$ cat src/rtl/mult_div_unit.sv
// ============================================================================
// mult_div_unit : iterative 32-cycle multiply/divide with HI/LO registers
// Revision      : 1.0
// ============================================================================
`default_nettype none

module mult_div_unit #(
  parameter int WIDTH = 32
) (
  input  logic             clk,
  input  logic             reset,
  input  logic             start,
  input  logic [1:0]       op,
  input  logic [WIDTH-1:0] operand_a,
  input  logic [WIDTH-1:0] operand_b,
  input  logic             hi_we,
  input  logic             lo_we,
  input  logic [WIDTH-1:0] hi_wdata,
  input  logic [WIDTH-1:0] lo_wdata,
  output logic             busy,
  output logic             done,
  output logic [WIDTH-1:0] hi,
  output logic [WIDTH-1:0] lo
);

  typedef enum logic [1:0] {
    IDLE  = 2'd0,
    CALC  = 2'd1,
    FIXUP = 2'd2,
    DONE  = 2'd3
  } state_t;

  state_t             state;
  state_t             state_next;
  logic [5:0]         count;
  logic               is_div;
  logic               neg_res;
  logic               neg_rem;
  logic               div_zero;
  logic [WIDTH-1:0]   opnd;
  logic [2*WIDTH-1:0] acc;
  logic [WIDTH-1:0]   rem;

  logic               is_signed;
  logic               sign_a;
  logic               sign_b;
  logic [WIDTH-1:0]   mag_a;
  logic [WIDTH-1:0]   mag_b;
  logic [WIDTH:0]     mul_sum;
  logic [WIDTH:0]     div_shift;
  logic [WIDTH-1:0]   div_sub;
  logic               div_ok;
  logic [WIDTH-1:0]   quot;

  assign is_signed = ~op[0];
  assign sign_a    = is_signed & operand_a[WIDTH-1];
  assign sign_b    = is_signed & operand_b[WIDTH-1];
  assign mag_a     = sign_a ? -operand_a : operand_a;
  assign mag_b     = sign_b ? -operand_b : operand_b;

  // Multiply: acc = {partial product, remaining multiplier bits}
  assign mul_sum   = {1'b0, acc[2*WIDTH-1:WIDTH]}
                   + {1'b0, (acc[0] ? opnd : {WIDTH{1'b0}})};

  // Divide: acc[WIDTH-1:0] shifts dividend bits out and quotient bits in
  assign div_shift = {rem, acc[WIDTH-1]};
  assign div_ok    = (div_shift >= {1'b0, opnd});
  assign div_sub   = div_shift[WIDTH-1:0] - opnd;
  assign quot      = acc[WIDTH-1:0];

  assign busy      = (state != IDLE);

  always_comb begin
    state_next = state;
    case (state)
      IDLE:    if (start) state_next = CALC;
      CALC:    if (count == 6'(WIDTH-1)) state_next = FIXUP;
      FIXUP:   state_next = DONE;
      // DONE lasts two cycles; the second one carries the done pulse
      DONE:    if (done) state_next = IDLE;
      default: state_next = IDLE;
    endcase
  end

  always_ff @(posedge clk or posedge reset) begin
    if (reset) begin
      state    <= IDLE;
      count    <= '0;
      is_div   <= 1'b0;
      neg_res  <= 1'b0;
      neg_rem  <= 1'b0;
      div_zero <= 1'b0;
      opnd     <= '0;
      acc      <= '0;
      rem      <= '0;
      hi       <= '0;
      lo       <= '0;
      done     <= 1'b0;
    end else begin
      state <= state_next;
      done  <= (state == DONE) && !done;
      case (state)
        IDLE: begin
          if (start) begin
            is_div   <= op[1];
            neg_res  <= sign_a ^ sign_b;
            neg_rem  <= sign_a;
            div_zero <= (operand_b == '0);
            count    <= '0;
            rem      <= '0;
            if (op[1]) begin
              opnd <= mag_b;
              acc  <= {{WIDTH{1'b0}}, mag_a};
            end else begin
              opnd <= mag_a;
              acc  <= {{WIDTH{1'b0}}, mag_b};
            end
          end else begin
            if (hi_we) hi <= hi_wdata;
            if (lo_we) lo <= lo_wdata;
          end
        end
        CALC: begin
          count <= count + 6'd1;
          if (is_div) begin
            rem <= div_ok ? div_sub : div_shift[WIDTH-1:0];
            acc <= {acc[2*WIDTH-1:WIDTH], acc[WIDTH-2:0], div_ok};
          end else begin
            acc <= {mul_sum, acc[WIDTH-1:1]};
          end
        end
        FIXUP: begin
          if (is_div) begin
            // a zero divisor leaves an all-ones quotient regardless of sign
            lo <= (neg_res && !div_zero) ? -quot : quot;
            hi <= neg_rem ? -rem : rem;
          end else begin
            {hi, lo} <= neg_res ? -acc : acc;
          end
        end
        default: ;
      endcase
    end
  end

endmodule

`default_nettype wire

$ cat config.mk
export PLATFORM = asap7
export DESIGN_NAME = mult_div_unit
export DESIGN_NICKNAME = d
export VERILOG_FILES = /design/src/rtl/mult_div_unit.sv
export SDC_FILE = /design/constraint.sdc
export NUM_CORES = 1
export LEC_CHECK = 0
export BUFFER_PORTS_ARGS = -buffer_cell BUFx2_ASAP7_75t_R
export CORE_MARGIN = 1
export CORE_UTILIZATION = 41
export CORNER = BC
export CTS_CLUSTER_SIZE = 40
export DETAILED_ROUTE_END_ITERATION = 6
export PLACE_DENSITY_LB_ADDON = 0.12
export SYNTH_ARGS = -nofsm -noshare
export SYNTH_HDL_FRONTEND = slang
export SYNTH_SLANG_ARGS = --single-unit
export TNS_END_PERCENT = 50
$ cat constraint.sdc
# times in ps, capacitances in fF
create_clock -name clk -period 560 [get_ports clk]
set_input_delay 28 -clock clk [delete_from_list [all_inputs] [get_ports clk]]
set_output_delay 28 -clock clk [all_outputs]
set_load 1 [all_outputs]
$ cat asap7_excerpts/config.mk
# Excerpt of asap7/config.mk
# The design's config.mk overrides what is set with ?=.
export DONT_USE_CELLS          = *x1p*_ASAP7* *xp*_ASAP7*
export DONT_USE_CELLS          += SDF* ICG*
export PLACE_DENSITY ?= 0.60
export MIN_ROUTING_LAYER       ?= M2
export MIN_CLK_ROUTING_LAYER   ?= M4
export MAX_ROUTING_LAYER       ?= M7
$ cat asap7_excerpts/tech.lef
# Excerpt of asap7/lef/asap7_tech_1x_201209.lef
LAYER M2
  TYPE ROUTING ;
  DIRECTION HORIZONTAL ;
  WIDTH 0.018 ;
  PITCH 0.045 0.036 ;
END M2
LAYER M3
  TYPE ROUTING ;
  DIRECTION VERTICAL ;
  PITCH 0.036 ;
  WIDTH 0.018 ;
END M3
LAYER M4
  TYPE ROUTING ;
  DIRECTION HORIZONTAL ;
  PITCH 0.048 ;
  WIDTH 0.024 ;
END M4
LAYER M5
  TYPE ROUTING ;
  DIRECTION VERTICAL ;
  PITCH 0.048 ;
  WIDTH 0.024 ;
END M5
LAYER M6
  TYPE ROUTING ;
  DIRECTION HORIZONTAL ;
  PITCH 0.064 ;
  WIDTH 0.032 ;
END M6
LAYER M7
  TYPE ROUTING ;
  DIRECTION VERTICAL ;
  PITCH 0.064 ;
  WIDTH 0.032 ;
  TYPE ROUTING ;
  DIRECTION VERTICAL ;
END M7
# Excerpt of asap7/lef/asap7sc7p5t_28_R_1x_220121a.lef
SITE asap7sc7p5t
  CLASS CORE ;
  SIZE 0.054 BY 0.270 ;
END asap7sc7p5t
$ cat asap7_excerpts/setRC.tcl
# Excerpt of asap7/setRC.tcl
# kohm/um and fF/um, for estimates until the routed wires are extracted.
set_layer_rc -layer M2 -resistance 4.62311E-02 -capacitance 1.84542E-01
set_layer_rc -layer M3 -resistance 3.63251E-02 -capacitance 1.53955E-01
set_layer_rc -layer M4 -resistance 2.03083E-02 -capacitance 1.89434E-01
set_layer_rc -layer M5 -resistance 1.93005E-02 -capacitance 1.71593E-01
set_layer_rc -layer M6 -resistance 1.18619E-02 -capacitance 1.76146E-01
set_layer_rc -layer M7 -resistance 1.25311E-02 -capacitance 1.47030E-01
set_wire_rc -signal -resistance 3.23151E-02 -capacitance 1.73323E-01
set_wire_rc -clock -resistance 5.13971E-02 -capacitance 1.44549E-01
$ cat asap7_excerpts/cells.lib
/* Parts of the Liberty data used for synthesis and timing (excerpt, values as in the source).
   Cells: for some kinds of gate, the type with the most total area after synthesis of the first
   run. It also covers part of the worst setup path after synthesis of the first run. Delay tables
   are given for some arcs of that path. The other tables are samples, cut to their first index
   points. Units and nominal conditions, the same in each file, are given once. Other cells,
   attributes and tables are omitted. */
/* asap7/lib/NLDM/asap7sc7p5t_AO_RVT_FF_nldm_211120.lib.gz */
library (asap7sc7p5t_AO_RVT_FF_nldm_211120) {
  delay_model : table_lookup;
  capacitive_load_unit (1,ff);
  leakage_power_unit : "1pW";
  time_unit : "1ps";
  voltage_unit : "1V";
  input_threshold_pct_fall : 50;
  input_threshold_pct_rise : 50;
  nom_temperature : 0;
  nom_voltage : 0.77;
  output_threshold_pct_fall : 50;
  output_threshold_pct_rise : 50;
  slew_lower_threshold_pct_fall : 10;
  slew_lower_threshold_pct_rise : 10;
  slew_upper_threshold_pct_fall : 90;
  slew_upper_threshold_pct_rise : 90;
  operating_conditions (PVT_0P77V_0C) {
    process : 1;
    temperature : 0;
    voltage : 0.77;
  }
  lu_table_template (delay_template_7x7_x1) {
    variable_1 : input_net_transition;
    variable_2 : total_output_net_capacitance;
  }
  cell (AO21x1_ASAP7_75t_R) {
    area : 0.08748;
    leakage_power () {
      value : 82.0151;
    }
    pin (Y) {
      direction : output;
      function : "(A1 * A2) + (B)";
      timing () {
        related_pin : "A1";
        timing_sense : positive_unate;
        timing_type : combinational;
        cell_rise (delay_template_7x7_x1) {
          index_1 ("5, 10, 20, 40, 80, 160, 320");
          index_2 ("0.72, 1.44, 2.88, 5.76, 11.52, 23.04, 46.08");
          values ( \
            "12.3055, 14.5756, 18.6417, 26.3407, 41.4758, 71.6442, 131.91", \
            "13.1817, 15.4555, 19.5162, 27.1924, 42.3259, 72.4991, 132.773", \
            "14.6324, 16.9478, 21.0517, 28.7675, 43.9163, 74.0792, 134.357", \
            "16.6418, 18.9863, 23.1403, 30.9362, 46.1613, 76.3499, 136.627", \
            "19.4189, 21.8306, 26.0481, 33.8641, 49.1102, 79.3977, 139.703", \
            "22.4473, 25.0522, 29.416, 37.2563, 52.5083, 82.8766, 143.398", \
            "24.9463, 27.905, 32.6417, 40.7703, 56.2426, 86.6612, 147.136" \
          );
        }
      }
    }
    pin (A1) {
      direction : input;
      capacitance : 0.620008;
    }
    pin (A2) {
      direction : input;
      capacitance : 0.634173;
    }
    pin (B) {
      direction : input;
      capacitance : 0.634463;
    }
  }
}
/* asap7/lib/NLDM/asap7sc7p5t_INVBUF_RVT_FF_nldm_220122.lib.gz */
library (asap7sc7p5t_INVBUF_RVT_FF_nldm_211120) {
  cell (BUFx2_ASAP7_75t_R) {
    area : 0.0729;
    leakage_power () {
      value : 86.9786;
    }
    pin (Y) {
      direction : output;
      function : "A";
    }
    pin (A) {
      direction : input;
      capacitance : 0.577042;
    }
  }
}
/* asap7/lib/NLDM/asap7sc7p5t_OA_RVT_FF_nldm_211120.lib.gz */
library (asap7sc7p5t_OA_RVT_FF_nldm_211120) {
  cell (OA211x2_ASAP7_75t_R) {
    area : 0.11664;
    leakage_power () {
      value : 109.87;
    }
    pin (Y) {
      direction : output;
      function : "(A1 * B * C) + (A2 * B * C)";
    }
    pin (A1) {
      direction : input;
      capacitance : 0.541166;
    }
    pin (A2) {
      direction : input;
      capacitance : 0.570419;
    }
    pin (B) {
      direction : input;
      capacitance : 0.437017;
    }
    pin (C) {
      direction : input;
      capacitance : 0.447261;
    }
  }
}
/* asap7/lib/NLDM/asap7sc7p5t_SIMPLE_RVT_FF_nldm_211120.lib.gz */
library (asap7sc7p5t_SIMPLE_RVT_FF_nldm_250407) {
  lu_table_template (delay_template_7x7) {
    variable_1 : input_net_transition;
    variable_2 : total_output_net_capacitance;
  }
  cell (AND5x1_ASAP7_75t_R) {
    area : 0.11664;
    pin (Y) {
      direction : output;
      function : "(A * B * C * D * E)";
      timing () {
        related_pin : "B";
        timing_sense : positive_unate;
        timing_type : combinational;
        cell_rise (delay_template_7x7) {
          index_1 ("5, 10, 20, 40, 80, 160, 320");
          index_2 ("5.76, 11.52, 23.04, 46.08, 92.16, 184.32, 368.64");
          values ( \
            "40.5019, 56.44, 86.9077, 147.309, 267.989, 509.251, 991.806", \
            "41.4794, 57.4004, 87.861, 148.283, 268.945, 510.219, 992.781", \
            "43.4719, 59.4063, 89.8932, 150.303, 270.982, 512.244, 994.802", \
            "47.1312, 63.1326, 93.6301, 154.062, 274.743, 515.993, 998.563", \
            "52.1567, 68.4345, 99.0986, 159.546, 280.202, 521.492, 1003.89", \
            "59.3337, 75.5118, 106.357, 167.146, 287.807, 529.028, 1011.56", \
            "69.7606, 86.05, 116.787, 177.572, 298.72, 539.976, 1022.47" \
          );
        }
      }
    }
    pin (A) {
      direction : input;
      capacitance : 0.565781;
    }
    pin (B) {
      direction : input;
      capacitance : 0.521039;
    }
    pin (C) {
      direction : input;
      capacitance : 0.519626;
    }
    pin (D) {
      direction : input;
      capacitance : 0.519304;
    }
    pin (E) {
      direction : input;
      capacitance : 0.560405;
    }
  }
  cell (XNOR2x2_ASAP7_75t_R) {
    area : 0.16038;
    cell_leakage_power : 154.365;
    leakage_power () {
      value : 154.365;
    }
    pin (Y) {
      direction : output;
      function : "(A * B) + (!A * !B)";
    }
    pin (A) {
      direction : input;
      capacitance : 1.08224;
    }
    pin (B) {
      direction : input;
      capacitance : 1.01434;
    }
  }
  cell (XOR2x2_ASAP7_75t_R) {
    area : 0.16038;
    pin (Y) {
      direction : output;
      function : "(A * !B) + (!A * B)";
      timing () {
        related_pin : "B";
        timing_sense : non_unate;
        timing_type : combinational;
        cell_rise (delay_template_7x7) {
          index_1 ("5, 10, 20, 40, 80, 160, 320");
          index_2 ("1.44, 2.88, 5.76, 11.52, 23.04, 46.08, 92.16");
          values ( \
            "23.7563, 26.3745, 30.8549, 38.8895, 54.2573, 84.6917, 145.422", \
            "25.3921, 28.0178, 32.4869, 40.5247, 55.8974, 86.3347, 147.082", \
            "28.3523, 30.9757, 35.4471, 43.4804, 58.8523, 89.293, 150.045", \
            "32.7811, 35.3928, 39.8584, 47.8967, 63.2699, 93.7107, 154.458", \
            "39.2371, 41.8523, 46.3264, 54.3679, 69.7531, 100.177, 160.907", \
            "48.7828, 51.403, 55.8866, 63.9474, 79.327, 109.777, 170.522", \
            "63.5591, 66.2051, 70.6985, 78.7952, 94.2042, 124.651, 185.44" \
          );
        }
      }
    }
    pin (A) {
      direction : input;
      capacitance : 0.995826;
    }
    pin (B) {
      direction : input;
      capacitance : 1.08174;
    }
  }
}
/* asap7/lib/NLDM/asap7sc7p5t_SEQ_RVT_FF_nldm_220123.lib */
library (asap7sc7p5t_SEQ_RVT_FF_nldm_220123) {
  power_lut_template (passive_power_template_7x1) {
    variable_1 : input_transition_time;
  }
  cell (DFFASRHQNx1_ASAP7_75t_R) {
    area : 0.37908;
    leakage_power () {
      value : 190.671;
    }
    pin (QN) {
      direction : output;
      function : "IQN";
    }
    pin (CLK) {
      direction : input;
      capacitance : 0.503152;
      internal_power () {
        when : "(!D * !RESETN * !SETN * !QN)";
        rise_power (passive_power_template_7x1) {
          index_1 ("5, 10, 20");
          values ( \
            "0.3345, 0.32966, 0.324972" \
          );
        }
      }
    }
    pin (D) {
      direction : input;
      capacitance : 0.623429;
    }
    pin (RESETN) {
      direction : input;
      capacitance : 0.802909;
    }
    pin (SETN) {
      direction : input;
      capacitance : 1.16446;
    }
    ff (IQN,IQNN) {
      clear : "!SETN";
      clocked_on : "CLK";
      next_state : "!D";
      preset : "!RESETN";
    }
  }
}
Use of the excerpt's cells after synthesis of the first run
{ "synth_cells_by_type": {"columns": ["lib_cell", "n", "area_um2"], "rows": [
  ["DFFASRHQNx1", 205, 77.711],
  ["XNOR2x2", 240, 38.491],
  ["AO21x1", 229, 20.033],
  ["OA211x2", 130, 15.163],
  ["BUFx2", 197, 14.361],
  ["XOR2x2", 41, 6.576],
  ["AND5x1", 18, 2.100],
  ["types not in the excerpt (34)", 1353, 128.187],
  ["all cells", 2413, 302.622]
]} }

Cell delays on the worst setup path before layout of the first run
OpenSTA, ideal clock, no wires.
{ "synth_path_start": {"kind": "register to register", "launch_clock_arrival_ps": 0.0} }
{ "synth_path_arcs": {"columns": ["lib_cell", "pins", "edge_in_out", "in_slew_ps", "fanout", "load_fF", "cell_delay_ps"], "rows": [
  ["DFFASRHQNx1", "CLK to QN", "rise to rise", 0.0, 6, 4.75, 51.1],
  ["AND5x1", "B to Y", "rise to rise", 38.1, 5, 4.08, 42.1],
  ["AND5x2", "B to Y", "rise to rise", 31.9, 8, 5.30, 36.8],
  ["AND4x1", "B to Y", "rise to rise", 23.7, 5, 3.52, 33.4],
  ["AND4x1", "B to Y", "rise to rise", 27.2, 3, 2.28, 30.1],
  ["AND5x1", "E to Y", "rise to rise", 19.9, 6, 4.20, 40.6],
  ["AO21x1", "A1 to Y", "rise to rise", 32.2, 1, 1.08, 17.0],
  ["XOR2x2", "B to Y", "rise to rise", 10.3, 1, 0.63, 24.0],
  ["AO21x1", "A2 to Y", "rise to rise", 7.0, 1, 0.45, 12.1],
  ["OA211x2", "C to Y", "rise to rise", 6.6, 1, 0.63, 18.8],
  ["AO21x1", "B to Y", "rise to rise", 7.8, 1, 0.62, 10.9]
]} }
{ "synth_path_end": {"arrival_time_ps": 317.0, "required_time_ps": 545.2, "path_slack_ps": 228.3} }

==> results of run 1 <==
## routing by layer
metal  GRT usage (%)  wire length [um]  vias to the layer above
M7                 0                 0                        -
M6                 0                 0                        0
M5              1.81               195                        2
M4              2.30               806                      135
M3              21.9              3880                     1485
M2              30.8              3650                    13840
M1                 -                 -                     8875
## registers in the layout, indices dropped and copies added (netlist names)
name      cells
neg_res       1
neg_rem       1
acc          64
opnd         32
hi           32
done          1
count         6
is_div        1
rem          32
state         2
lo           32
div_zero      1
## Yosys cell counts, types with 2 or more instances
library cell | count | area, sq um
OR2x2_ASAP7_75t_R | 54 | 4.72
AO221x1_ASAP7_75t_R | 21 | 3.06
NAND3x1_ASAP7_75t_R | 7 | 1.12
XOR2x2_ASAP7_75t_R | 41 | 6.58
AND2x2_ASAP7_75t_R | 145 | 12.7
AO22x1_ASAP7_75t_R | 12 | 1.57
XNOR2x2_ASAP7_75t_R | 240 | 38.5
AO211x2_ASAP7_75t_R | 4 | 0.933
OA211x2_ASAP7_75t_R | 130 | 15.2
AND3x1_ASAP7_75t_R | 97 | 8.49
AO31x2_ASAP7_75t_R | 3 | 0.700
AO21x1_ASAP7_75t_R | 229 | 20.0
OA21x2_ASAP7_75t_R | 124 | 12.7
OAI22x1_ASAP7_75t_R | 60 | 8.75
OAI21x1_ASAP7_75t_R | 43 | 5.02
AOI21x1_ASAP7_75t_R | 54 | 6.30
OA222x2_ASAP7_75t_R | 4 | 0.700
INVx1_ASAP7_75t_R | 206 | 9.01
OA22x2_ASAP7_75t_R | 7 | 1.02
AND5x1_ASAP7_75t_R | 18 | 2.10
AOI211x1_ASAP7_75t_R | 9 | 1.57
NOR3x1_ASAP7_75t_R | 4 | 0.642
MAJx2_ASAP7_75t_R | 38 | 4.99
AOI22x1_ASAP7_75t_R | 8 | 1.17
AO32x1_ASAP7_75t_R | 13 | 1.52
AOI221x1_ASAP7_75t_R | 3 | 0.612
NOR2x1_ASAP7_75t_R | 78 | 6.82
AND4x1_ASAP7_75t_R | 41 | 4.18
OR4x1_ASAP7_75t_R | 27 | 2.76
BUFx2_ASAP7_75t_R | 197 | 14.4
AO222x2_ASAP7_75t_R | 2 | 0.350
OR3x1_ASAP7_75t_R | 105 | 9.19
OA31x2_ASAP7_75t_R | 6 | 1.31
NAND2x1_ASAP7_75t_R | 161 | 14.1
DFFASRHQNx1_ASAP7_75t_R | 205 | 77.7
OR5x1_ASAP7_75t_R | 12 | 1.40
## power by group through the flow
stage / sequential [W] / clock (W) / combinational (W)
2_1_floorplan: 0.00119 / 0 / 0.00463
4_1_cts: 0.00153 / 0.000490 / 0.00486
3_5_place_dp: 0.00154 / 0 / 0.00483
3_3_place_gp: 0.00154 / 0 / 0.00482
5_1_grt: 0.00156 / 0.000505 / 0.00506
6_report: 0.00154 / 0.000482 / 0.00488
## worst paths after layout
kind / startpoint / endpoint / slack (ps) / depth (start not counted)
max in group asynchronous: reset / opnd[30]$_DFFE_PP0P_ / 438 / 5
max reg2reg: opnd[11]$_DFFE_PP0P_ / rem[27]$_DFFE_PP0P_ / 155 / 11
min in group asynchronous: reset / lo[10]$_DFFE_PP0P_ / 2 / 4
min reg2reg: lo[4]$_DFFE_PP0P_ / lo[4]$_DFFE_PP0P_ / 39 / 1
max: opnd[11]$_DFFE_PP0P_ / rem[27]$_DFFE_PP0P_ / 155 / 11
min: operand_a[20] / opnd[20]$_DFFE_PP0P_ / 0.8 / 4
## final cells by class
class / count / area (sq um)
multi-input cells: 1803 / 201
clock buffers: 20 / 5.00
inverters: 206 / 9.05
repair buffers: 325 / 24.4
well taps: 251 / 7.32
tie cells: 205 / 8.97
clock inverters: 5 / 0.991
fillers: 3825 / 397
flip-flops and latches: 205 / 77.7
## worst max-delay path, cell delays in order, from the launching register on
cell,delay (ps)
DFFASRHQNx1_ASAP7_75t_R,84
XNOR2x2_ASAP7_75t_R,35
AND4x1_ASAP7_75t_R,27
AND2x2_ASAP7_75t_R,17
OAI21x1_ASAP7_75t_R,12
NAND2x1_ASAP7_75t_R,17
AO211x2_ASAP7_75t_R,26
AO221x1_ASAP7_75t_R,49
BUFx3_ASAP7_75t_R,45
AND2x2_ASAP7_75t_R,32
AND3x1_ASAP7_75t_R,20
OR3x1_ASAP7_75t_R,11
## through the flow
| stage | instances | cell area (sq um) | setup slack (ps) |
|---|---|---|---|
| CTS | 3020 | 335 | 164 |
| detailed placement | 2891 | 321 | 166 |
| global route | 3020 | 335 | 150 |
| floorplan | 2617 | 312 | 144 |
| global placement | 2891 | 321 | 169 |
| finish | 3020 | 335 | 155 |
## cell usage in the layout, fill, tap and decap left out, types with 78 or more instances in the layout
cell and n:
BUFx2_ASAP7_75t_R 307, XNOR2x2_ASAP7_75t_R 240, AO21x1_ASAP7_75t_R 229, DFFASRHQNx1_ASAP7_75t_R 205, TIEHIx1_ASAP7_75t_R 205, INVx1_ASAP7_75t_R 204
NAND2x1_ASAP7_75t_R 160, AND2x2_ASAP7_75t_R 145, OA211x2_ASAP7_75t_R 130, OA21x2_ASAP7_75t_R 124, OR3x1_ASAP7_75t_R 105, AND3x1_ASAP7_75t_R 97
NOR2x1_ASAP7_75t_R 78
## kinds of logic (layout without fill, tap and decap cells)
family / count (synthesis) / in the layout / synth area share, %
AND/OR/NAND/NOR: 750 / 750 / 22.6
other: 1 / 205 / 0.0145
flip-flops: 205 / 205 / 25.7
buffers and inverters: 404 / 556 / 7.75
adder cells (fa/ha/maj): 39 / 39 / 1.72
AO/OA/AOI/OAI: 733 / 733 / 27.3
XOR/XNOR: 281 / 281 / 14.9
==> tab_implementation.tex, run 1 <==
\begin{tabular}{lr}
\hline
Metric & Value \\
\hline
\multicolumn{2}{l}{\textbf{Setup path}} \\
Required time worst endpoint & 611 ps \\
Critical path fanouts, max & 27 \\
Data arrival time of the worst path & 456 ps \\
Sort of element at the end of the critical path & flip-flop \\
Setup crit start kind & flip-flop \\
Type of the worst setup path & flip-flop to flip-flop \\
\multicolumn{2}{l}{\textbf{Place}} \\
Gpl congestion & 0.611 \\
Dpl hpwl & 6620 um \\
I/O Buffers & 200 \\
\multicolumn{2}{l}{\textbf{Logic synthesis}} \\
Dominant synthesized flop cell & DFFASRHQNx1\_ASAP7\_75t\_R \\
Count of warnings emitted by yosys & 1 \\
Yosys reg bits & 205 \\
Count of mapped cells out of synthesis & 2413 \\
Per-instance average area after synthesis & 0.125 sq um \\
Summed instance area of the synthesized netlist & 303 sq um \\
Post-synth cell types & 41 \\
Sequential fraction of the synthesis area & 25.7\% \\
Proportion of register bits with asynchronous set or reset after synthesis & 100\% \\
\multicolumn{2}{l}{\textbf{Pwr}} \\
Clk pwr share & 7.0\% \\
Power per cell area & 20600 nW/um\^{}2 \\
Switching power & 0.00301 W \\
Comb pwr share & 70.8\% \\
Peak supply drop & 5830 uV \\
Fraction of power spent switching nets & 43.6\% \\
Cell internal pwr & 0.00389 W \\
Total design power & 0.00690 W \\
Leak & 200 nW \\
Register share of total power & 22.3\% \\
\multicolumn{2}{l}{\textbf{Final layout}} \\
Count of inserted antenna diode cells & 0 \\
Area Growth Syn to Fin & 10.7\% \\
Final nets & 2897 \\
Fraction of layout cells with a size suffix above 1 & 41.6\% \\
Fraction of the core area covered by cells at the end of the flow & 45.8\% \\
\multicolumn{2}{l}{\textbf{STA}} \\
Number of hold-slack violations in the final timing report & 0 \\
Worst Max-Slew Pin Slew & 191 ps \\
Clock tree skew after final layout & 8.40 ps \\
Final min period & 405 ps \\
Highest attainable clock frequency & 2.47 GHz \\
RSZ-0062 raised after global routing & no \\
Worst slew margin relative to its limit & 40.4\% \\
Final Hold Slack & 0.762 ps \\
Final clock period utilization by the worst path & 72.3\% \\
Max-slew violations & 0 \\
Number of setup violations in the final report & 0 \\
Setup\_tns & 0 ps \\
\multicolumn{2}{l}{\textbf{Route}} \\
Number of detailed-route iterations in the first pass & 4 \\
DR vias/cell & 8.06 \\
DRC violation count after routing & 0 \\
Total wire length & 8530 um \\
Number of nets still failing antenna checks after routing & 0 \\
Routed vias & 24337 \\
Drt wl/cell & 2.82 um \\
Iter 0 DRT Violations & 638 \\
\multicolumn{2}{l}{\textbf{CTS}} \\
Number of CTS-inserted buffers & 15 \\
CTS sink count & 205 \\
Clock Tree Buf Depth & 3 \\
Post-cts sizing count & 0 \\
Level count of the clock H-tree & 1 \\
Clock root buffer master & BUFx8\_ASAP7\_75t\_R \\
Post-CTS Repair Setup Buffers & 0 \\
TritonCTS clock tree & done \\
Skew-Pair Late Insertion Delay & 68 ps \\
Post-CTS Hold Buffers & 104 \\
Clock slew at the register clock pins of the worst setup and hold paths & 17 ps \\
\multicolumn{2}{l}{\textbf{Floorplanning}} \\
Die area & 851 sq um \\
Starting density of the core & 41.3\% \\
Horizontal die dimension & 29.2 um \\
Die Y-Extent & 29.2 um \\
Num rows & 100 \\
Core Footprint & 732 sq um \\
Count of pins on the block boundary & 201 \\
\multicolumn{2}{l}{\textbf{Global routing}} \\
Via count of the first global-routing pass & 21022 \\
Wire length of the first global-routing pass & 12600 um \\
Pin count of the biggest net entering global routing & 78 \\
GRT Resource Usage Total & 11.6\% \\
GRT overflow & 0 \\
\multicolumn{2}{l}{\textbf{Status}} \\
Result of the run & complete, no violations \\
\multicolumn{2}{l}{\textbf{Run}} \\
Max Cap Viol & 0 \\
\multicolumn{2}{l}{\textbf{Hold path}} \\
Hold crit path type & input port to flip-flop \\
\hline
\end{tabular}
Note: power is estimated with default switching activity, not from simulation.
==> run 2: changes to the inputs <==
--- a/config.mk
+++ b/config.mk
@@ -5,6 +5,7 @@
 export SDC_FILE = /design/constraint.sdc
 export NUM_CORES = 1
 export LEC_CHECK = 0
+export ABC_AREA = 1
 export BUFFER_PORTS_ARGS = -buffer_cell BUFx2_ASAP7_75t_R
 export CORE_MARGIN = 1
 export CORE_UTILIZATION = 41
==> constraint.sdc (replaced) <==
# times in ps, capacitances in fF
create_clock -name clk -period 370 [get_ports clk]
set_input_delay 18.5 -clock clk [delete_from_list [all_inputs] [get_ports clk]]
set_output_delay 18.5 -clock clk [all_outputs]
set_load 1 [all_outputs]
==> run 2 against run 1 <==
Effect of this change: the run now ends with max-slew violations unresolved; via count grew 15%; setup slack worse by 120 ps; non-clock buffer count grew 210; hold slack better by 3.1 ps; sequential power grew 21%; global-route usage is 1.5 points higher; critical endpoint is now hi[29]$_DFFE_PP0P_.
==> tab_implementation.tex, run 2 <==
\begin{tabular}{lr}
\hline
Metric & Value \\
\hline
\multicolumn{2}{l}{\textbf{Status}} \\
Result of the run & finished, violations left \\
Violated checks & max-slew violations \\
\multicolumn{2}{l}{\textbf{Floorplanning}} \\
Core Footprint & 805 sq um \\
Die Y-Extent & 30.5 um \\
Die area & 928 sq um \\
Horizontal die dimension & 30.5 um \\
Count of pins on the block boundary & 201 \\
Num rows & 105 \\
Starting density of the core & 41.2\% \\
\multicolumn{2}{l}{\textbf{Setup path}} \\
Type of the worst setup path & flip-flop to flip-flop \\
Kind of cell with the highest combined delay on the critical path & buffers and inverters \\
Highest cell delay on the worst timing path & 58 ps \\
Series of cell instances along the critical path & INVx1 -> NOR2x2 -> BUFx6f -> OA21x2 -> BUFx2 -> OAI21x1 -> NAND2x1 \\
Standard cell with the maximum stage delay on the critical path & DFFASRHQNx1\_ASAP7\_75t\_R \\
Required time worst endpoint & 428 ps \\
Setup crit start kind & flip-flop \\
Critical path fanouts, max & 92 \\
Buffer and inverter count on the worst path & 3 \\
Data arrival time of the worst path & 394 ps \\
Sort of element at the end of the critical path & flip-flop \\
\multicolumn{2}{l}{\textbf{Logic synthesis}} \\
Dominant synthesized flop cell & DFFASRHQNx1\_ASAP7\_75t\_R \\
Count of mapped cells out of synthesis & 2853 \\
Sequential fraction of the synthesis area & 23.4\% \\
Yosys reg bits & 205 \\
Area leader, netlist & DFFASRHQNx1\_ASAP7\_75t\_R \\
Library cell with the highest instance count after synthesis & INVx1\_ASAP7\_75t\_R \\
Proportion of register bits with asynchronous set or reset after synthesis & 100\% \\
Post-synthesis compound-gate area fraction & 31.9\% \\
Top cells by area in the synthesized netlist & DFFASRHQNx1\_ASAP7\_75t\_R (23\%), OAI21x1\_ASAP7\_75t\_R (11\%), NOR2x1\_ASAP7\_75t\_R (8.2\%) \\
Post-synth cell types & 48 \\
Per-instance average area after synthesis & 0.116 sq um \\
Adder-Cell Fraction of Synth Area & 0.259\% \\
Count of warnings emitted by yosys & 1 \\
Post-synthesis share of cell area spent on xor and xnor gates & 7.09\% \\
Combinational family with the most area after synthesis & compound AO/OA/AOI/OAI gates \\
Synthesized-area fraction occupied by and/or/nand/nor cells & 28.3\% \\
Proportion of netlist area held by the largest area contributor & 23.4\% \\
Most frequent cells after synthesis & INVx1\_ASAP7\_75t\_R (412), NOR2x1\_ASAP7\_75t\_R (313), NAND2x1\_ASAP7\_75t\_R (307), OAI21x1\_ASAP7\_75t\_R (306), DFFASRHQNx1\_ASAP7\_75t\_R (205) \\
Summed instance area of the synthesized netlist & 332 sq um \\
\multicolumn{2}{l}{\textbf{Final layout}} \\
Fraction of layout cells with a size suffix above 1 & 29.8\% \\
Most common cell after layout, fill and taps aside & BUFx2\_ASAP7\_75t\_R \\
Count of inserted antenna diode cells & 0 \\
Leading cell types in the layout, fill and taps excluded & BUFx2\_ASAP7\_75t\_R (493), INVx1\_ASAP7\_75t\_R (411), NOR2x1\_ASAP7\_75t\_R (312) \\
Area Growth Syn to Fin & 15.4\% \\
Final nets & 3608 \\
Register with the most flip-flops & acc \\
Largest register FFs & 64 \\
Fraction of the core area covered by cells at the end of the flow & 47.6\% \\
\multicolumn{2}{l}{\textbf{CTS}} \\
Number of CTS-inserted buffers & 15 \\
Post-cts sizing count & 0 \\
TritonCTS clock tree & done \\
Clock Tree Buf Depth & 3 \\
CTS sink count & 205 \\
Clock slew at the register clock pins of the worst setup and hold paths & 13 ps \\
Skew-Pair Late Insertion Delay & 65 ps \\
Level count of the clock H-tree & 1 \\
Clock root buffer master & BUFx8\_ASAP7\_75t\_R \\
\multicolumn{2}{l}{\textbf{Global routing}} \\
Via count of the first global-routing pass & 24823 \\
GRT Resource Usage Total & 13.1\% \\
Wire length of the first global-routing pass & 15000 um \\
Pin count of the biggest net entering global routing & 93 \\
GRT overflow & 0 \\
\multicolumn{2}{l}{\textbf{Route}} \\
Iter 0 DRT Violations & 563 \\
DRC violation count after routing & 0 \\
DR vias/cell & 7.48 \\
M3 wire length & 5000 um \\
Routed vias & 27978 \\
Number of detailed-route iterations in the first pass & 4 \\
Highest Signal Layer & M6 \\
Number of nets still failing antenna checks after routing & 0 \\
Total routed wire length on the M2 layer & 4170 um \\
Total length of routed M4 wires & 970 um \\
Total wire length & 10300 um \\
Drt wl/cell & 2.76 um \\
\multicolumn{2}{l}{\textbf{STA}} \\
Highest attainable clock frequency & 2.98 GHz \\
Max-slew violations & 24 \\
Number of setup violations in the final report & 0 \\
Final clock period utilization by the worst path & 90.8\% \\
Final min period & 336 ps \\
Setup\_tns & 0 ps \\
Fin worst setup slack & 33.9 ps \\
Clock tree skew after final layout & 5.46 ps \\
Number of hold-slack violations in the final timing report & 0 \\
RSZ-0062 raised after global routing & no \\
Worst slew margin relative to its limit & -8.04\% \\
Worst Max-Slew Pin Slew & 346 ps \\
\multicolumn{2}{l}{\textbf{Pwr}} \\
Leak & 212 nW \\
Power per cell area & 25800 nW/um\^{}2 \\
Peak supply drop & 9700 uV \\
\multicolumn{2}{l}{\textbf{Place}} \\
Gpl congestion & 0.617 \\
Worst slack at placement & 72.0 ps \\
Dpl hpwl & 8460 um \\
I/O Buffers & 200 \\
\multicolumn{2}{l}{\textbf{Hold path}} \\
Hold crit path type & input port to flip-flop \\
\multicolumn{2}{l}{\textbf{Run}} \\
Max Cap Viol & 0 \\
\hline
\end{tabular}
## run 2: kinds of logic after synthesis
| family | after synthesis |
|---|---|
| flip-flops | 205 |
| XOR/XNOR | 146 |
| adder cells (fa/ha/maj) | 6 |
| other | 1 |
| AO/OA/AOI/OAI | 935 |
| AND/OR/NAND/NOR | 1003 |
| buffers and inverters | 557 |
## run 2: worst paths after layout
check / startpoint / endpoint / slack, ps / depth (start not counted)
min reg2reg: lo[27]$_DFFE_PP0P_ / lo[27]$_DFFE_PP0P_ / 38 / 1
max reg2reg: state[0]$_DFFE_PP0P_ / hi[29]$_DFFE_PP0P_ / 34 / 7
min in group asynchronous: reset / acc[15]$_DFFE_PP0P_ / 5 / 5
max: state[0]$_DFFE_PP0P_ / hi[29]$_DFFE_PP0P_ / 34 / 7
min: operand_a[3] / opnd[3]$_DFFE_PP0P_ / 4 / 4
max in group asynchronous: reset / opnd[14]$_DFFE_PP0P_ / 253 / 6
## run 2: layout make-up
cell class | count | area, sq um
clock buffer | 18 | 5.07
tie | 205 | 8.97
tap | 263 | 7.67
multi-input combinational | 2090 | 224
timing repair buffer | 535 | 40.0
clock inverter | 6 | 0.744
fill | 4407 | 422
sequential | 205 | 77.7
inverter | 420 | 18.6
## run 2: through the flow
stage / instances / total power (W) / hold WS, ps / cell area (sq um)
floorplan: 3057 / 0.00786 / 19.5 / 341
global placement: 3425 / 0.00882 / 35.1 / 356
detailed placement: 3425 / 0.00885 / 35.4 / 356
CTS: 3742 / 0.00984 / 0.0126 / 383
global route: 3742 / 0.0102 / 0.877 / 383
finish: 3742 / 0.00988 / 3.82 / 383
## run 2: tightest hold or removal path, cell delays in order
cell and delay (ps):
BUFx2_ASAP7_75t_R 14, XOR2x2_ASAP7_75t_R 21, AO22x1_ASAP7_75t_R 14, AO21x1_ASAP7_75t_R 13
## run 2: timing repair
item,CTS,global route
hold endpoints to repair,170,0
setup buffers,0,0
hold buffers,293,0
## run 2: power by group
group | switching [W] | total, W | internal [W]
Clock | 0.000337 | 0.000734 | 0.000397
Sequential | 0.000525 | 0.00186 | 0.00134
Combinational | 0.00424 | 0.00728 | 0.00304
Total | 0.00511 | 0.00988 | 0.00477
## run 2: layer usage
metal	track usage [%]	vias up
M7	0	-
M4	2.53	138
M3	26.5	1694
M2	32.9	15748
M5	1.54	2
M1	-	10396
M6	0	0
==> run 3: changes to the inputs <==
==> constraint.sdc (replaced) <==
# times in ps, capacitances in fF
create_clock -name clk -period 430 [get_ports clk]
set_input_delay 21.5 -clock clk [delete_from_list [all_inputs] [get_ports clk]]
set_output_delay 21.5 -clock clk [all_outputs]
set_load 1 [all_outputs]
==> run 3 against run 2 <==
Effect of this change: the run now ends clean; first-iteration DRC count shrank 14%; global-route usage shrank 0.11 points; power fell by 14%; highest routed layer unchanged; clock power down 13%; combinational power decreased by 15%; clock skew up 1.4 ps; final cell count fell by 0.43%; critical endpoint is now rem[28]$_DFFE_PP0P_; sequential share of layout area grew 0.075 points; sequential power shrank 13%; cell area shrank 0.37%; critical path type unchanged.
==> tab_implementation.tex, run 3 (synthesis results as in run 2) <==
\begin{tabular}{lr}
\hline
Metric & Value \\
\hline
\multicolumn{2}{l}{\textbf{STA}} \\
Setup\_tns & 0 ps \\
Max-slew violations & 0 \\
Highest attainable clock frequency & 2.85 GHz \\
RSZ-0062 raised after global routing & no \\
Number of hold-slack violations in the final timing report & 0 \\
Worst Max-Slew Pin Slew & 211 ps \\
Final Hold Slack & 4.09 ps \\
Number of setup violations in the final report & 0 \\
Worst slew margin relative to its limit & 34.2\% \\
Final clock period utilization by the worst path & 81.5\% \\
Final min period & 351 ps \\
Clock tree skew after final layout & 6.86 ps \\
\multicolumn{2}{l}{\textbf{Final layout}} \\
Fraction of layout cells with a size suffix above 1 & 29.5\% \\
Sequential cell area in the final layout & 77.7 sq um \\
Register with the most flip-flops & acc \\
Area of the multi-input gates & 224 sq um \\
Final nets & 3590 \\
Area Growth Syn to Fin & 15.0\% \\
Leading cell types in the layout, fill and taps excluded & BUFx2\_ASAP7\_75t\_R (478), INVx1\_ASAP7\_75t\_R (411), NOR2x1\_ASAP7\_75t\_R (312) \\
Count of inserted antenna diode cells & 0 \\
Most common cell after layout, fill and taps aside & BUFx2\_ASAP7\_75t\_R \\
Count of filler cells inserted in the layout & 4439 \\
Post-route standard cell area excluding fillers & 382 sq um \\
Fraction of the core area covered by cells at the end of the flow & 47.4\% \\
Largest register FFs & 64 \\
\multicolumn{2}{l}{\textbf{Setup path}} \\
Highest cell delay on the worst timing path & 75 ps \\
Sort of element at the end of the critical path & flip-flop \\
Crit Reg-Reg Startpoint & acc[31]\$\_DFFE\_PP0P\_ \\
Worst setup startpoint & acc[31]\$\_DFFE\_PP0P\_ \\
Series of cell instances along the critical path & INVx4 -> NOR2x2 -> AO21x1 -> AOI21x1 -> AOI21x1 -> OAI21x1 -> AND2x4 -> OAI21x1 -> NAND2x2 -> BUFx3 -> OAI21x1 -> OAI21x1 \\
Setup crit start kind & flip-flop \\
Critical path fanouts, max & 30 \\
Worst reg2reg path depth & 12 \\
Standard cell with the maximum stage delay on the critical path & DFFASRHQNx1\_ASAP7\_75t\_R \\
Type of the worst setup path & flip-flop to flip-flop \\
Required time worst endpoint & 481 ps \\
Worst path most repeated cell & OAI21x1\_ASAP7\_75t\_R \\
Data arrival time of the worst path & 402 ps \\
R2R Setup Slk & 79 ps \\
Endpoint of the lowest-slack register-to-register path & rem[28]\$\_DFFE\_PP0P\_ \\
\multicolumn{2}{l}{\textbf{CTS}} \\
Skew-Pair Late Insertion Delay & 68 ps \\
TritonCTS clock tree & done \\
CTS sink count & 205 \\
Clock root buffer master & BUFx8\_ASAP7\_75t\_R \\
Number of CTS-inserted buffers & 15 \\
Clock slew at the register clock pins of the worst setup and hold paths & 15 ps \\
Clock Tree Buf Depth & 3 \\
Level count of the clock H-tree & 1 \\
\multicolumn{2}{l}{\textbf{Route}} \\
Routed vias & 27893 \\
Drt wl/cell & 2.74 um \\
Number of nets still failing antenna checks after routing & 0 \\
DRC violation count after routing & 0 \\
Number of detailed-route iterations in the first pass & 4 \\
DR vias/cell & 7.49 \\
Iter 0 DRT Violations & 485 \\
Total wire length & 10200 um \\
\multicolumn{2}{l}{\textbf{Pwr}} \\
Cell internal pwr & 0.00407 W \\
Fraction of power spent switching nets & 51.8\% \\
Comb pwr share & 73.4\% \\
Peak supply drop & 6670 uV \\
Clk pwr share & 7.6\% \\
Register share of total power & 19.0\% \\
Total design power & 0.00846 W \\
Leak & 210 nW \\
Power per cell area & 22100 nW/um\^{}2 \\
Switching power & 0.00438 W \\
\multicolumn{2}{l}{\textbf{Hold path}} \\
Hold Path Origin & operand\_b[7] \\
Hold crit path type & input port to flip-flop \\
Hold path depth & 4 \\
Worst hold endpoint & opnd[7]\$\_DFFE\_PP0P\_ \\
\multicolumn{2}{l}{\textbf{Floorplanning}} \\
Starting density of the core & 41.2\% \\
Horizontal die dimension & 30.5 um \\
Core Footprint & 805 sq um \\
Count of pins on the block boundary & 201 \\
Die area & 928 sq um \\
Die Y-Extent & 30.5 um \\
Num rows & 105 \\
\multicolumn{2}{l}{\textbf{Place}} \\
Gpl congestion & 0.614 \\
I/O Buffers & 200 \\
Dpl hpwl & 8440 um \\
Placed Instance Area & 356 sq um \\
\multicolumn{2}{l}{\textbf{Global routing}} \\
Wire length of the first global-routing pass & 15000 um \\
GRT overflow & 0 \\
Via count of the first global-routing pass & 24680 \\
GRT Resource Usage Total & 13.0\% \\
Pin count of the biggest net entering global routing & 77 \\
\multicolumn{2}{l}{\textbf{Status}} \\
Result of the run & complete, no violations \\
\multicolumn{2}{l}{\textbf{Run}} \\
Max Cap Viol & 0 \\
\hline
\end{tabular}
run 3: worst max-delay path: cells and delay by family, from the launching register on:
family	cells	cell delay, ps
buffers and inverters	2	53
AOI/OAI and AO/OA	7	107
and+or+nand+nor	3	86
DFF	1	75
run 3: repair_timing:
item	4_1_cts	5_1_grt
setup buffers	0	0
hold endpoints to repair	142	0
gates resized for setup	0	0
setup endpoints to repair	0	0
hold buffers	278	0
run 3: per-layer routing:
layer,wire [um],GRT usage (%),vias up
M7,0,0,-
M6,2,0,0
M5,174,1.56,4
M4,1040,3.27,123
M3,4850,25.9,1680
M2,4150,32.4,15724
M1,-,-,10362
run 3: how the worst max path moves through the flow:
| stage | endpoint | slack [ps] | cells after the start |
|---|---|---|---|
| 3_3_place_gp | rem[28]$_DFFE_PP0P_ | 91 | 12 |
| 3_5_place_dp | rem[28]$_DFFE_PP0P_ | 94 | 12 |
| 5_1_grt | rem[28]$_DFFE_PP0P_ | 67 | 12 |
| 4_1_cts | rem[28]$_DFFE_PP0P_ | 94 | 12 |
| 6_report | rem[28]$_DFFE_PP0P_ | 79 | 12 |
| 2_1_floorplan | acc[0]$_DFFE_PP0P_ | 21 | 1 |
run 3: area by class of cell:
cell class                 instances  share of cell area [%]
clock inverter                     7                   0.229
tap                              263                    2.01
clock buffer                      19                    1.33
multi-input combinational       2090                    58.8
tie                              205                    2.35
sequential                       205                    20.4
timing repair buffer             517                    10.1
inverter                         420                    4.87
run 3: power by group through the flow:
stage               Combinational (W)  Clock [W]  Sequential [W]
floorplan                     0.00533          0         0.00144
global placement              0.00596          0         0.00161
detailed placement            0.00598          0         0.00162
CTS                           0.00617   0.000644         0.00160
global route                  0.00645   0.000669         0.00163
finish                        0.00621   0.000639         0.00161
run 3: through the flow:
stage / instances / setup slack (ps)
floorplan: 3057 / 20.5
global placement: 3422 / 90.6
detailed placement: 3422 / 93.9
CTS: 3726 / 93.8
global route: 3726 / 67.3
finish: 3726 / 79.5
